### src/rtl/shape_processor_pkg.sv
// shape_processor_pkg: CTRL SFR layout, response codes and writer FSM states
package shape_processor_pkg;

    localparam int CTRL_SHAPE_W = 3;
    localparam int CTRL_OP_W    = 3;
    localparam int CTRL_RSVD_W  = 32 - CTRL_SHAPE_W - CTRL_OP_W;

    typedef struct packed {
        logic [CTRL_RSVD_W-1:0]  reserved;
        logic [CTRL_SHAPE_W-1:0] shape;
        logic [CTRL_OP_W-1:0]    operation;
    } ctrl_sfr_reg;

    typedef enum logic [1:0] {
        RSP_OK        = 2'b00,
        RSP_REJECTED  = 2'b01,
        RSP_READ_DONE = 2'b10,
        RSP_CORRUPT   = 2'b11
    } rsp_status_e;

    typedef enum logic [2:0] {
        ST_IDLE,
        ST_PRE_RD,
        ST_PRE_WAIT,
        ST_WR,
        ST_POST_RD,
        ST_POST_WAIT,
        ST_RESP
    } writer_state_e;

    function automatic ctrl_sfr_reg pack_ctrl(input logic [CTRL_SHAPE_W-1:0] shape,
                                              input logic [CTRL_OP_W-1:0] op);
        pack_ctrl = '{reserved: '0, shape: shape, operation: op};
    endfunction

endpackage

### src/rtl/shape_processor_sfr_read_timer.sv
// shape_processor_sfr_read_timer: pulses capture READ_LATENCY cycles after start
module shape_processor_sfr_read_timer #(
    parameter int READ_LATENCY = 1
) (
    input  logic clk,
    input  logic rst,
    input  logic start,
    output logic capture
);

    if (READ_LATENCY < 1 || READ_LATENCY > 7) begin : g_bad_latency
        $error("READ_LATENCY must be in 1..7");
    end

    logic [2:0] cnt;
    logic       armed;

    // Count down from READ_LATENCY-1 after the read strobe; capture fires at zero
    always_ff @(posedge clk) begin
        if (rst) begin
            armed <= 1'b0;
            cnt   <= '0;
        end else if (start) begin
            armed <= 1'b1;
            cnt   <= 3'(READ_LATENCY - 1);
        end else if (armed) begin
            if (cnt == 3'd0)
                armed <= 1'b0;
            else
                cnt <= cnt - 3'd1;
        end
    end

    assign capture = armed && (cnt == 3'd0);

endmodule

### src/rtl/shape_processor_ctrl_writer.sv
// shape_processor_ctrl_writer: turns config requests into verified CTRL SFR transactions
module shape_processor_ctrl_writer
    import shape_processor_pkg::*;
#(
    parameter int READ_LATENCY = 1,
    parameter int SHAPE_W      = CTRL_SHAPE_W,
    parameter int OP_W         = CTRL_OP_W
) (
    input  logic               clk,
    input  logic               rst,
    input  logic               req_valid,
    output logic               req_ready,
    input  logic               req_write,
    input  logic [SHAPE_W-1:0] req_shape,
    input  logic [OP_W-1:0]    req_operation,
    output logic               rsp_valid,
    input  logic               rsp_ready,
    output logic [1:0]         rsp_status,
    output logic [SHAPE_W-1:0] rsp_shape,
    output logic [OP_W-1:0]    rsp_operation,
    output logic               write,
    output logic [31:0]        write_data,
    output logic               read,
    input  logic [31:0]        read_data
);

    if (SHAPE_W != CTRL_SHAPE_W || OP_W != CTRL_OP_W) begin : g_bad_widths
        $error("SHAPE_W/OP_W must match the CTRL register layout");
    end

    writer_state_e state, next;
    ctrl_sfr_reg   req_img, pre_val, post_val;
    logic          req_wr;
    logic          capture;
    rsp_status_e   status;

    shape_processor_sfr_read_timer #(.READ_LATENCY(READ_LATENCY)) u_timer (
        .clk     (clk),
        .rst     (rst),
        .start   (read),
        .capture (capture)
    );

    // State register; reset abandons any in-flight transaction
    always_ff @(posedge clk) begin
        if (rst)
            state <= ST_IDLE;
        else
            state <= next;
    end

    // Latch the request and the two readback samples
    always_ff @(posedge clk) begin
        if (rst) begin
            req_wr   <= 1'b0;
            req_img  <= '0;
            pre_val  <= '0;
            post_val <= '0;
        end else begin
            if (req_valid && req_ready) begin
                req_wr  <= req_write;
                req_img <= pack_ctrl(req_shape, req_operation);
            end
            if (state == ST_PRE_WAIT && capture)
                pre_val <= read_data;
            if (state == ST_POST_WAIT && capture)
                post_val <= read_data;
        end
    end

    // Next-state: pre-read, write, post-read for writes; post-read only for reads
    always_comb begin
        next = state;
        case (state)
            ST_IDLE:      if (req_valid) next = req_write ? ST_PRE_RD : ST_POST_RD;
            ST_PRE_RD:    next = ST_PRE_WAIT;
            ST_PRE_WAIT:  if (capture) next = ST_WR;
            ST_WR:        next = ST_POST_RD;
            ST_POST_RD:   next = ST_POST_WAIT;
            ST_POST_WAIT: if (capture) next = ST_RESP;
            ST_RESP:      if (rsp_ready) next = ST_IDLE;
            default:      next = ST_IDLE;
        endcase
    end

    // Outcome: matching readback wins; otherwise unchanged CTRL means the slave dropped the write
    always_comb begin
        status = !req_wr ? RSP_READ_DONE :
                 ({post_val.shape, post_val.operation} == {req_img.shape, req_img.operation}) ? RSP_OK :
                 (post_val == pre_val) ? RSP_REJECTED : RSP_CORRUPT;
    end

    // Bus strobes and response fields are decoded from state and zero elsewhere
    always_comb begin
        req_ready     = (state == ST_IDLE) && !rst;
        write         = (state == ST_WR);
        write_data    = write ? req_img : 32'h0;
        read          = (state == ST_PRE_RD) || (state == ST_POST_RD);
        rsp_valid     = (state == ST_RESP);
        rsp_status    = rsp_valid ? status : 2'b00;
        rsp_shape     = rsp_valid ? post_val.shape : '0;
        rsp_operation = rsp_valid ? post_val.operation : '0;
    end

endmodule
### config.mk
export PLATFORM = ihp-sg13g2
export DESIGN_NAME = shape_processor_ctrl_writer
export DESIGN_NICKNAME = d
export VERILOG_FILES = /design/src/rtl/shape_processor_pkg.sv /design/src/rtl/shape_processor_sfr_read_timer.sv /design/src/rtl/shape_processor_ctrl_writer.sv
export SDC_FILE = /design/constraint.sdc
export NUM_CORES = 1
export LEC_CHECK = 0
export BUFFER_PORTS_ARGS = -buffer_cell sg13g2_buf_4
export CAP_MARGIN = 20
export CORE_ASPECT_RATIO = 1.4
export CORE_UTILIZATION = 25
export CTS_CLUSTER_SIZE = 4
export DETAILED_ROUTE_END_ITERATION = 12
export PLACE_DENSITY = 0.4
export SLEW_MARGIN = 40
export SYNTH_ARGS = -nofsm -noshare
export SYNTH_HDL_FRONTEND = slang
export SYNTH_HIERARCHICAL = 1
export SYNTH_SLANG_ARGS = --single-unit
### constraint.sdc
create_clock -name clk -period 1.8 [get_ports clk]
set_clock_uncertainty 0.2 [all_clocks]
set_input_delay 0 -clock clk [delete_from_list [all_inputs] [get_ports clk]]
set_output_delay 0 -clock clk [all_outputs]
set_load 0.05 [all_outputs]
# Yosys cells after proc, flatten, opt, wreduce, memory -nomap -nowiden
# Cells that the tools add are included.
# Widths: inputs -> output; s select.
totals:
  regBits: 78
  out_inout_bits: 44
classes:
  addsub: 1
  eq_ne: 12
  mux: 16
  n_bitwise: 1
  reduce_logical: 12
ops:
  columns: ["op", "n"]
  rows:
  - ["$eq 32x32->1", 1]
  - ["$mux 3", 7]
  - ["$pmux 3 s7", 1]
  - ["$eq 3x3->1 const B", 3]
  - ["$mux 2", 4]
  - ["$eq 3x2->1 const B", 2]
  - ["$eq 6x6->1", 1]
  - ["$logic_not 3->1", 2]
  - ["$mux 6", 1]
  - ["$ne 2x2->1 const B", 3]
  - ["$logic_and 1x1->1", 5]
  - ["$reduce_and 4->1", 1]
  - ["$eq 3x1->1 const B", 1]
  - ["$mux 1", 3]
  - ["$sub 3x1->3 const B", 1]
  - ["$ne 2x1->1 const B", 1]
  - ["$reduce_and 2->1", 1]
  - ["$reduce_or 2->1", 1]
  - ["$logic_not 1->1", 1]
  - ["$logic_or 1x1->1", 1]
  - ["$not 1->1", 1]

# Logic depth before layout (Yosys ltp)
# Gate-level depths: netlist of run 1.
logic_depth:
  depth_word: 5
  mapped_depth: 8
  depth_no_buf: 8

# Hierarchy
# Netlist of run 1, hierarchy kept.
by_module_without_submodules:
  columns: ["mod", "n_inst", "cells_each", "area_each_um2", "seq_area_each_um2"]
  rows:
  - ["shape_processor_ctrl_writer", 1, 440, 7344.7, 3625.2]
  - ["shape_processor_sfr_read_timer", 1, 21, 361.1, 196.0]

# Worst setup path after synthesis of run 1
# Ideal clock, no wire load.
synth_path:
  kind: "register to register"
  start: "register state[2]"
  end: "register req_img[0] (netlist bit)"
  setup_ns: 0.118
  t_arrival_ns: 1.158
  required_ns: 1.482
  setup_slack_ns: 0.324
  stages_incl_launch_ff: 5
  path_buffers: 1
  path_cell_list: "dfrbpq_1 -> buf_16 -> nor4_2 -> nand2_2 -> mux2_1"
synth_between:
  elab_chain_len: 3
synth_lines:
  columns: ["element", "line_no", "text"]
  rows:
  - ["start, declared", "shape_processor_ctrl_writer.sv:31", "writer_state_e state, next;"]
  - ["start signal, assigned", "shape_processor_ctrl_writer.sv:49", "state <= next;"]
  - ["$logic_not 3->1", "shape_processor_ctrl_writer.sv:95", "req_ready = (state == ST_IDLE) && !rst;"]
  - ["$logic_and 1x1->1", "shape_processor_ctrl_writer.sv:95", null]
  - ["named net req_ready", "shape_processor_ctrl_writer.sv:12", "output logic req_ready,"]
  - ["$logic_and 1x1->1", "shape_processor_ctrl_writer.sv:60", "if (req_valid && req_ready) begin"]
  - ["end signal, assigned", "shape_processor_ctrl_writer.sv:62", "req_img <= pack_ctrl(req_shape, req_operation);"]
  - ["end, declared", "shape_processor_ctrl_writer.sv:32", "ctrl_sfr_reg req_img, pre_val, post_val;"]
# The timed path passes the listed nets, and every way through them passes these cells.
# A chain may end at the register's enable or synchronous reset.

# Worst setup path after layout of run 1
layout_path:
  start: "register state[0]"
  end: "register req_img[4] (netlist bit)"
layout_between:
  elab_chain_len: 3
layout_lines:
  columns: ["element", "line_no"]
  rows:
  - ["$logic_not 3->1", "shape_processor_ctrl_writer.sv:95"]
  - ["$logic_and 1x1->1", "shape_processor_ctrl_writer.sv:95"]
  - ["$logic_and 1x1->1", "shape_processor_ctrl_writer.sv:60"]
# Every way passes these cells.

==> reports/results.txt, run 1 <==
Outcome -> complete, but fails checks
Failing checks -> fanout limit
Synth cell types -> 34
Busiest grt layer -> Metal2
Post-detailed-placement half-perimeter wirelength -> 12900 µm
Fill count -> 1954
Worst setup margin -> 0.150 ns
Internal power -> 0.00422 W
Aggregate global routing overflow -> 0
Root Buffer -> buf_8
Final Cycle Share -> 91.7%
Pins Over Slew Limit -> 0
Top post-synthesis cells by count -> nand2_1 (103), dfrbpq_1 (78), buf_1 (45)
Worst EP arrival -> 1.62 ns
Max-slew headroom -> 87.9%
Primary FF master, synth -> dfrbpq_1
WHS Path Cells -> 4
Per-cell routed wire length -> 24.1 µm
IO Count -> 87
Synth area leaders -> dfrbpq_1 (50%), nand2_1 (9.7%), xnor2_1 (6.8%)
Die X -> 183 µm
CP max FO -> 8
Initial DRC Count -> 128
Sw power -> 0.00108 W
Hold worst-path end -> pre_val[31]
GR Util Metal4 -> 0%
Pleak -> 1280 nW
Final Critical Period -> 1.65 ns
Max-Cap Viols -> 0
Total power -> 0.00529 W
Worst IR Drop VDD -> 10.3 mV
Setup TNS -> 0 ns
CTS H-tree lvls -> 4
Register share of total power -> 47.8%
Core Rows -> 54
Reg2reg path depth -> 6
Grt Metal3 use -> 8.44%
Avg Inst Size Synth -> 16.7 µm²
Fmax achieved -> 606 MHz
First-pass GRT wire length -> 25600 µm
CTS Buf Count -> 17
Design Area, Final -> 0.0108 mm²
Placer Congestion -> 0.512
GR Util Metal2 -> 12.9%
CP required -> 1.77 ns
Count leader, synth -> nand2_1
Clock Power Share -> 36.2%
Starting Density -> 25.5%
Critical Path Source Type -> flop
Hold Path Class -> input pin to flop
Register area -> 0.00382 mm²
Initial antenna violation count -> 0
Total track usage -> 5.21%
WS Path Type -> flop to flop
Combinational fraction of design power -> 16.0%
Max-fanout violation count -> 1
Mux share of post-synthesis cell area -> 2.35%
CTS tree -> built
Sw frac -> 20.4%
Register area share after synthesis -> 49.6%
Final hold viol count -> 0
Main combinational cell family by area after synthesis -> simple AND/OR/NAND/NOR gates
Antenna-violating nets left -> 0
Area fraction in compound gates after synthesis -> 10.8%
Worst R2R Start -> state[0]
Crit Reg-Reg Endpoint -> req_img[4]
# port buffers -> 60
Power Density -> 491 mW/mm²
Pre-antenna DRT Iters -> 4
Fraction of layout cells with a size suffix above 1 -> 23.1%
Cell taking the most area after synthesis -> dfrbpq_1
Synthesis-stage register bit count -> 78
Clock Tree Buf Depth -> 2
Core ar. -> 0.0302 mm²
R2R Setup Slk -> 0.15 ns
XOR/XNOR Fraction of Synth Area -> 7.53%
Latest clock arrival within the worst-skew pair -> 0.30 ns
Routed vias -> 3435
CP endpoint kind -> flop
DRC -> 0
Synth-to-Final Area Change -> 39.9%
Vias per std cell -> 5.04
Syn Inst Count -> 461
Num Clock Sinks -> 78
DIE AREA -> 0.0445 mm²
# setup viols final -> 0
Area share of the largest cell type after synthesis -> 49.6%
Clock Pin Slew Worst Setup and Hold Paths -> 0.03 ns
Number of tapcells -> 0
RSZ-0062 raised after global routing -> no
Multi-input logic area -> 0.00335 mm²
Vias in the first global route -> 3805
Largest net degree at the start of global routing -> 17
Simple logic cell fraction of the synthesized area -> 22.6%
Slew of the pin with the lowest slew margin -> 0.303 ns
Warnings from Yosys -> 4
DIE HEIGHT -> 243 µm
Place WS -> 0.178 ns
Mapped cell area -> 0.00771 mm²
Antenna cells -> 0
Placed Area -> 0.00917 mm²
Layout Nets -> 724
Hold_sp -> read_data[31]
Detailed Route WL -> 16400 µm
-- what timing repair did --
action                                  CTS  global route
endpoints found under the hold margin    75             0
pin swaps                                 1             5
hold buffers                             50             0
endpoints found under the setup margin    1             4
gates resized for setup                   1             1
setup buffers                             0             1
-- registers in the layout, summed over array words and instances (netlist names) --
signal / flops
post_val: 32
pre_val: 32
state: 3
req_img: 6
u_timer/cnt: 3
u_timer/armed: 1
req_wr: 1
-- cells in the final DEF, fill, tap and decap left out, types with 10 or more instances in the layout --
master	Yosys	layout
a21oi_1	36	36
dlygate4sd3_1	0	50
tielo	1	26
tiehi	2	78
a21oi_2	30	30
and2_1	17	17
nand2_1	103	103
buf_4	1	64
xnor2_1	36	36
mux2_1	10	10
buf_1	45	34
dfrbpq_1	78	78
nand2_2	31	31
buf_16	1	16
-- how the worst max path moves through the flow --
| stage | cells past startpoint | endpoint | startpoint | slack [ns] |
|---|---|---|---|---|
| final | 6 | req_img[4] | state[0] | 0.15 |
| after global routing | 6 | rsp_status[1] | post_val[2] | 0.006 |
| after CTS | 6 | rsp_status[1] | post_val[4] | 0.03 |
| after detailed placement | 7 | post_val[6] | u_timer/cnt[0] | 0.18 |
| after global placement | 7 | pre_val[11] | u_timer/cnt[0] | 0.20 |
| after floorplan | 4 | req_img[0] | state[2] | 0.32 |
-- logic make-up after synthesis --
logic type	after synthesis
buffers and inverters	57
other	3
and+or+nand+nor	200
muxes	10
DFF	78
xor gates and xnor gates	40
AOI/OAI and AO/OA	73
-- power by group through the flow --
| stage | combinational (W) | clock, W | sequential [W] |
|---|---|---|---|
| 2_1_floorplan | 0.000584 | 0 | 0.00254 |
| 3_3_place_gp | 0.000727 | 0 | 0.00255 |
| 3_5_place_dp | 0.000724 | 0 | 0.00255 |
| 4_1_cts | 0.000842 | 0.00197 | 0.00253 |
| 5_1_grt | 0.000926 | 0.00203 | 0.00254 |
| 6_report | 0.000846 | 0.00192 | 0.00253 |
-- routing by layer --
| metal | vias to the layer above | wire length, µm |
|---|---|---|
| Metal5 | - | 0 |
| Metal4 | 0 | 47 |
| Metal3 | 12 | 7690 |
| Metal2 | 1545 | 8700 |
| Metal1 | 1878 | - |
-- stage by stage --
step	cells	hold WS, ns	util [%]
after floorplan	562	-0.141	-
after global placement	611	-0.0309	30.4
after detailed placement	611	-0.0288	30.4
after CTS	680	0.0248	35.6
after global routing	681	0.0350	35.7
final	681	0.0524	35.7
-- cell type report --
class | instances | share of cell area (%)
flip-flops and latches | 78 | 35.4
multi-input cells | 323 | 31.1
repair buffers | 154 | 19.3
tie cells | 104 | 7.00
clock buffers | 17 | 6.95
inverters | 3 | 0.202
clock inverters | 2 | 0.101
-- critical path, stage by stage (launching register included) --
cell           delay (ns)
dfrbpq_1             0.23
buf_1                0.18
nor4_2               0.21
nand2_2              0.10
buf_8                0.11
mux2_1               0.12
dlygate4sd3_1        0.38
Note: power is estimated with default switching activity, not from simulation.
==> run 2, diff against run 1 <==
--- a/config.mk
+++ b/config.mk
@@ -11,7 +11,7 @@
 export CORE_UTILIZATION = 25
 export CTS_CLUSTER_SIZE = 4
 export DETAILED_ROUTE_END_ITERATION = 12
-export PLACE_DENSITY = 0.4
+export PLACE_DENSITY = 0.42
 export SLEW_MARGIN = 40
 export SYNTH_ARGS = -nofsm -noshare
 export SYNTH_HDL_FRONTEND = slang
==> constraint.sdc (replaced) <==
create_clock -name clk -period 1.3 [get_ports clk]
set_clock_uncertainty 0.2 [all_clocks]
set_input_delay 0 -clock clk [delete_from_list [all_inputs] [get_ports clk]]
set_output_delay 0 -clock clk [all_outputs]
set_load 0.05 [all_outputs]
==> reports/results.txt, run 2 (synthesized netlist as in run 1, its figures left out) <==
Outcome -> complete, but fails checks
Failing checks -> fanout limit, setup timing
Max incr delay on CP -> 0.24 ns (-0.14 ns)
Largest net degree at the start of global routing -> 17 (unchanged)
Hold_sp -> read_data[2]
Clock Power Share -> 36.3% (about the same)
Fmax achieved -> 633 MHz
Worst IR Drop VDD -> 8.58 mV (-17%)
Slew of the pin with the lowest slew margin -> 0.244 ns (-0.0591 ns)
Final Cycle Share -> 121%
WHS Path Cells -> 4 (unchanged)
Detailed Route WL -> 17400 µm (+5.9%)
Max-Cap Viols -> 0 (unchanged)
Final Critical Period -> 1.58 ns
Pleak -> 1200 nW (-5.8%)
CP endpoint kind -> output pin
Design Area, Final -> 0.0124 mm² (+15%)
CTS H-tree lvls -> 4 (unchanged)
Aggregate global routing overflow -> 0 (unchanged)
Most frequent cells in the layout -> nand2_2 (117), tiehi (78), dfrbpq_1 (71)
Vias per std cell -> 4.78 (-5.3%)
Hold Path Class -> input pin to flop
Hold WS -> 0.0537 ns (+0.00134 ns)
Worst R2R Start -> u_timer/cnt[1]
CP max FO -> 2 (-6)
Power Density -> 622 mW/mm² (+27%)
Reg2reg path depth -> 9 (+3)
Cells along the critical path -> xnor2_1 -> nand4_1 -> nor4_1 -> nand2_2 -> a21o_1 -> buf_4
CP max-delay cell -> nor4_1
Num Clock Sinks -> 78 (unchanged)
Internal power -> 0.00610 W (+45%)
Number of tapcells -> 0 (unchanged)
Max-fanout violation count -> 1 (unchanged)
Pins Over Slew Limit -> 0 (unchanged)
Pre-antenna DRT Iters -> 4 (unchanged)
Worst setup margin -> -0.279 ns (-0.429 ns)
Starting Density -> 25.5% (unchanged)
# setup viols final -> 54 (+54)
Total power -> 0.00773 W (+46%)
Layout Nets -> 767 (+5.9%)
Core Rows -> 54 (unchanged)
WS Path Type -> flop to output pin
Placed Area -> 0.00961 mm² (+4.8%)
Latest clock arrival within the worst-skew pair -> 0.30 ns (about the same)
Per-cell routed wire length -> 23.6 µm (-2.2%)
Clock Tree Buf Depth -> 2 (unchanged)
DRC -> 0 (unchanged)
IO Count -> 87 (unchanged)
Busiest grt layer -> Metal2
DIE HEIGHT -> 243 µm (unchanged)
Initial antenna violation count -> 0 (unchanged)
GR Util Metal4 -> 0% (unchanged)
Initial DRC Count -> 117 (-8.6%)
Clock Pin Slew Worst Setup and Hold Paths -> 0.03 ns (about the same)
Worst EP arrival -> 1.38 ns (-0.24 ns)
Root Buffer -> buf_8
Placer Congestion -> 0.521 (+1.8%)
Sw power -> 0.00163 W (+51%)
Fraction of layout cells with a size suffix above 1 -> 43.0% (+20 points)
Most common cell after layout, fill and taps aside -> nand2_2
Core ar. -> 0.0302 mm² (unchanged)
# port buffers -> 60 (unchanged)
Vias in the first global route -> 3961 (+4.1%)
Routed vias -> 3520 (+2.5%)
Antenna-violating nets left -> 0 (unchanged)
Critical Path Source Type -> flop
Grt Metal3 use -> 8.12% (-0.33 points)
Crit Reg-Reg Endpoint -> state[0]
Place WS -> -0.105 ns (-0.282 ns)
Final hold viol count -> 0 (unchanged)
CTS tree -> built
Post-detailed-placement half-perimeter wirelength -> 12900 µm (+0.54%)
CTS Buf Count -> 17 (unchanged)
Die X -> 183 µm (unchanged)
Antenna cells -> 0 (unchanged)
Combinational fraction of design power -> 18.3% (+2.3 points)
Synth-to-Final Area Change -> 61.2%
Critical path buffer and inverter count -> 1 (-2)
First-pass GRT wire length -> 26700 µm (+4.4%)
DIE AREA -> 0.0445 mm² (unchanged)
Biggest registers after layout -> post_val x32, pre_val x32, req_img x6
R2R Setup Slk -> -0.05 ns (-0.20 ns)
Sw frac -> 21.1% (+0.76 points)
Register share of total power -> 45.3% (-2.5 points)
Family with the most delay on the worst path -> simple AND/OR/NAND/NOR gates
RSZ-0062 raised after global routing -> yes
Total track usage -> 5.38% (+0.17 points)
GR Util Metal2 -> 14.1% (+1.2 points)
Max-slew headroom -> 90.3% (+2.4 points)
CP required -> 1.10 ns (-0.67 ns)
Hold worst-path end -> post_val[2]
## run 2: changes by cell type in the layout (fill, tap and decap cells not counted), moves of 11 or more
cell,before,now
nand2_1,103,17
nand2_2,31,117
buf_1,34,69
a21oi_1,36,6
a21oi_2,30,60
buf_8,3,32
buf_4,64,47
buf_16,16,27
## run 2: cell type report
type                       count  area, µm²
sequential                    78       3830
multi-input combinational    323       3850
clock buffer                  30        844
timing repair buffer         197       3100
fill                        1904      17800
tie                          104        755
clock inverter                 2       10.9
inverter                       3       30.8
## run 2: worst register-to-register path: stages (launching register included)
cell      delay, ns
dfrbpq_2       0.18
nor2_2         0.06
nand2_2        0.06
nor2_2         0.10
buf_2          0.11
nor2_2         0.03
mux2_1         0.11
a22oi_1        0.12
mux2_1         0.20
nor2b_1        0.07
## run 2: power groups by stage
stage	Sequential [W]	Combinational, W	Clock (W)
2_1_floorplan	0.00352	0.000822	0
3_3_place_gp	0.00355	0.00106	0
3_5_place_dp	0.00355	0.00106	0
4_1_cts	0.00351	0.00132	0.00287
5_1_grt	0.00352	0.00152	0.00297
6_report	0.00351	0.00142	0.00281
## run 2: how the worst max path moves through the flow
stage | from | end | slack [ns] | cells past startpoint
floorplan | state[1] | req_img[0] | -0.15 | 4
global placement | pre_val[23] | rsp_status[1] | -0.08 | 7
detailed placement | u_timer/cnt[1] | post_val[9] | -0.10 | 9
CTS | post_val[23] | rsp_status[1] | -0.33 | 7
global route | post_val[0] | rsp_status[1] | -0.42 | 6
finish | pre_val[25] | rsp_status[1] | -0.28 | 6
## run 2: repair_timing
action | 4_1_cts | 5_1_grt
pin swaps | 88 | 47
hold buffers | 42 | 0
setup endpoints to repair | 78 | 82
hold endpoints to repair | 75 | 0
setup buffers | 14 | 7
gates resized for setup | 133 | 52
## run 2: stage by stage
stage               setup TNS (ns)  cells  util [%]
finish                       -1.36    737      41.2
global route                 -6.59    737      41.2
CTS                          -1.86    730      40.0
detailed placement           -3.18    643      31.8
global placement             -1.41    643      31.8
floorplan                    -2.97    562         -
## run 2: routing by layer
metal   wire, µm  share of wire (%)
Metal4        51               0.29
Metal3      7190                 41
Metal5         9              0.052
Metal2     10200                 58
==> run 3, diff against run 2 <==
--- a/config.mk
+++ b/config.mk
@@ -6,14 +6,16 @@
 export NUM_CORES = 1
 export LEC_CHECK = 0
 export BUFFER_PORTS_ARGS = -buffer_cell sg13g2_buf_4
-export CAP_MARGIN = 20
+export CAP_MARGIN = 40
 export CORE_ASPECT_RATIO = 1.4
 export CORE_UTILIZATION = 25
 export CTS_CLUSTER_SIZE = 4
 export DETAILED_ROUTE_END_ITERATION = 12
+export GPL_TIMING_DRIVEN = 0
 export PLACE_DENSITY = 0.42
 export SLEW_MARGIN = 40
 export SYNTH_ARGS = -nofsm -noshare
 export SYNTH_HDL_FRONTEND = slang
 export SYNTH_HIERARCHICAL = 1
 export SYNTH_SLANG_ARGS = --single-unit
+export TNS_END_PERCENT = 10
==> reports/results.txt, run 3 (synthesized netlist as in run 1, its figures left out) <==
Total track usage -> 5.79% (+0.40 points)
Failing checks -> fanout limit, setup timing
Latest clock arrival within the worst-skew pair -> 0.30 ns (about the same)
Reg2reg path depth -> 16 (+7)
Most common cell after layout, fill and taps aside -> nand2_1
Final Cycle Share -> 120% (-1.8 points)
Max-fanout violation count -> 1 (unchanged)
Hold Path Class -> input pin to flop
Final hold viol count -> 0 (unchanged)
Placer Congestion -> 0.540 (+3.7%)
Most frequent cells in the layout -> nand2_1 (83), tiehi (78), buf_1 (76)
Largest net degree at the start of global routing -> 17 (unchanged)
Die X -> 183 µm (unchanged)
Hold_sp -> read_data[25]
Place WS -> -0.711 ns (-0.606 ns)
Outcome -> complete, but fails checks
CTS tree -> built
DRC -> 0 (unchanged)
IO Count -> 87 (unchanged)
Critical Path Source Type -> flop
Vias in the first global route -> 4022 (+1.5%)
DIE HEIGHT -> 243 µm (unchanged)
Starting Density -> 25.5% (unchanged)
# port buffers -> 60 (unchanged)
R2R Setup Slk -> -0.26 ns (-0.21 ns)
Vias per std cell -> 4.92 (+2.9%)
Design Area, Final -> 0.0125 mm² (+0.74%)
Setup TNS -> -4.36 ns (-3.00 ns)
Slew of the pin with the lowest slew margin -> 0.307 ns (+0.0627 ns)
Core ar. -> 0.0302 mm² (unchanged)
Placed Area -> 0.00949 mm² (-1.2%)
Power Density -> 636 mW/mm² (+2.2%)
WHS Path Cells -> 4 (unchanged)
CP max FO -> 2 (unchanged)
Clock Tree Buf Depth -> 2 (unchanged)
Hold worst-path end -> pre_val[25]
Detailed Route WL -> 18700 µm (+7.3%)
Pre-antenna DRT Iters -> 4 (unchanged)
CTS H-tree lvls -> 4 (unchanged)
Worst setup margin -> -0.256 ns (+0.0232 ns)
First-pass GRT wire length -> 27900 µm (+4.6%)
Fraction of layout cells with a size suffix above 1 -> 31.7% (-11 points)
Worst R2R Start -> u_timer/cnt[1]
Antenna-violating nets left -> 0 (unchanged)
Num Clock Sinks -> 78 (unchanged)
Post-detailed-placement half-perimeter wirelength -> 14100 µm (+9.1%)
CTS Buf Count -> 17 (unchanged)
Worst IR Drop VDD -> 13.9 mV (+61%)
Initial antenna violation count -> 0 (unchanged)
DIE AREA -> 0.0445 mm² (unchanged)
# setup viols final -> 69 (+28%)
Core Rows -> 54 (unchanged)
Number of tapcells -> 0 (unchanged)
Max-slew headroom -> 87.8% (-2.5 points)
Worst EP arrival -> 1.54 ns (+0.16 ns)
Clock Pin Slew Worst Setup and Hold Paths -> 0.03 ns (about the same)
Final Critical Period -> 1.56 ns (-0.0232 ns)
Fill count -> 1855 (-2.6%)
Root Buffer -> buf_8
Per-cell routed wire length -> 24.7 µm (+4.7%)
Antenna cells -> 0 (unchanged)
Fmax achieved -> 643 MHz (+1.5%)
Initial DRC Count -> 126 (+7.7%)
Biggest registers after layout -> post_val x32, pre_val x32, req_img x6
Max-Cap Viols -> 0 (unchanged)
Routed vias -> 3712 (+5.5%)
Crit Reg-Reg Endpoint -> u_timer/cnt[2]
Synth-to-Final Area Change -> 62.4%
Layout Nets -> 785 (+2.3%)
Pleak -> 1210 nW (+0.82%)
CP required -> 1.28 ns (+0.18 ns)
CP endpoint kind -> flop
Pins Over Slew Limit -> 0 (unchanged)
RSZ-0062 raised after global routing -> yes
Aggregate global routing overflow -> 0 (unchanged)
WS Path Type -> flop to flop
[run 3: critical path: stages, from the launching register on]
cell      delay [ns]
dfrbpq_2        0.19
nor2_2          0.04
nand2_2         0.04
buf_1           0.07
buf_1           0.07
buf_1           0.07
buf_1           0.06
buf_1           0.06
buf_1           0.07
buf_1           0.06
buf_1           0.07
buf_1           0.07
buf_1           0.06
buf_1           0.06
buf_1           0.07
buf_1           0.06
and3_1          0.11
[run 3: where the power goes]
| group | internal (W) | total, W | switching (W) |
|---|---|---|---|
| sequential | 0.00344 | 0.00351 | 0.0000752 |
| combinational | 0.000904 | 0.00164 | 0.000740 |
| clock | 0.00196 | 0.00281 | 0.000849 |
| total | 0.00630 | 0.00796 | 0.00166 |
[run 3: per-stage QoR]
stage	hold slack [ns]	utilization (%)	total power [W]	std cells
floorplan	-0.141	-	0.00433	562
global placement	-0.0348	30.9	0.00464	622
detailed placement	-0.0319	31.5	0.00467	646
CTS	0.0233	39.9	0.00784	752
global route	0.0304	41.5	0.00824	755
finish	0.0539	41.5	0.00796	755
[run 3: worst max-delay path by stage]
| stage | endpoint | startpoint | slack (ns) |
|---|---|---|---|
| after floorplan | req_img[0] | state[1] | -0.15 |
| after global placement | pre_val[25] | u_timer/cnt[0] | -0.43 |
| after detailed placement | pre_val[23] | u_timer/cnt[0] | -0.71 |
| after CTS | rsp_status[1] | post_val[17] | -0.32 |
| after global routing | rsp_status[1] | pre_val[17] | -0.40 |
| final | u_timer/cnt[2] | u_timer/cnt[1] | -0.26 |
[run 3: per-layer routing]
layer	routed length, µm	global-route usage [%]	vias up
Metal5	0	0	-
Metal4	291	0.192	0
Metal3	7990	9.00	45
Metal2	10400	14.6	1645
Metal1	-	-	2022
[run 3: timing repair]
item	CTS	global route
hold buffers	42	0
setup buffers	34	4
resized for setup	102	60
pin swaps	51	10
endpoints found under the hold margin	78	0
setup endpoints to repair	96	94
[run 3: final cells by class]
cell class / instances / area [µm²] / area share [%]
Timing Repair Buffer: 163 / 2780 / 22.2
Clock inverter: 2 / 10.9 / 0.0870
Buffer: 52 / 780 / 6.23
Clock buffer: 30 / 844 / 6.74
Multi-Input combinational cell: 323 / 3490 / 27.9
Tie cell: 104 / 755 / 6.03
Sequential cell: 78 / 3840 / 30.7
Inverter: 3 / 23.6 / 0.188
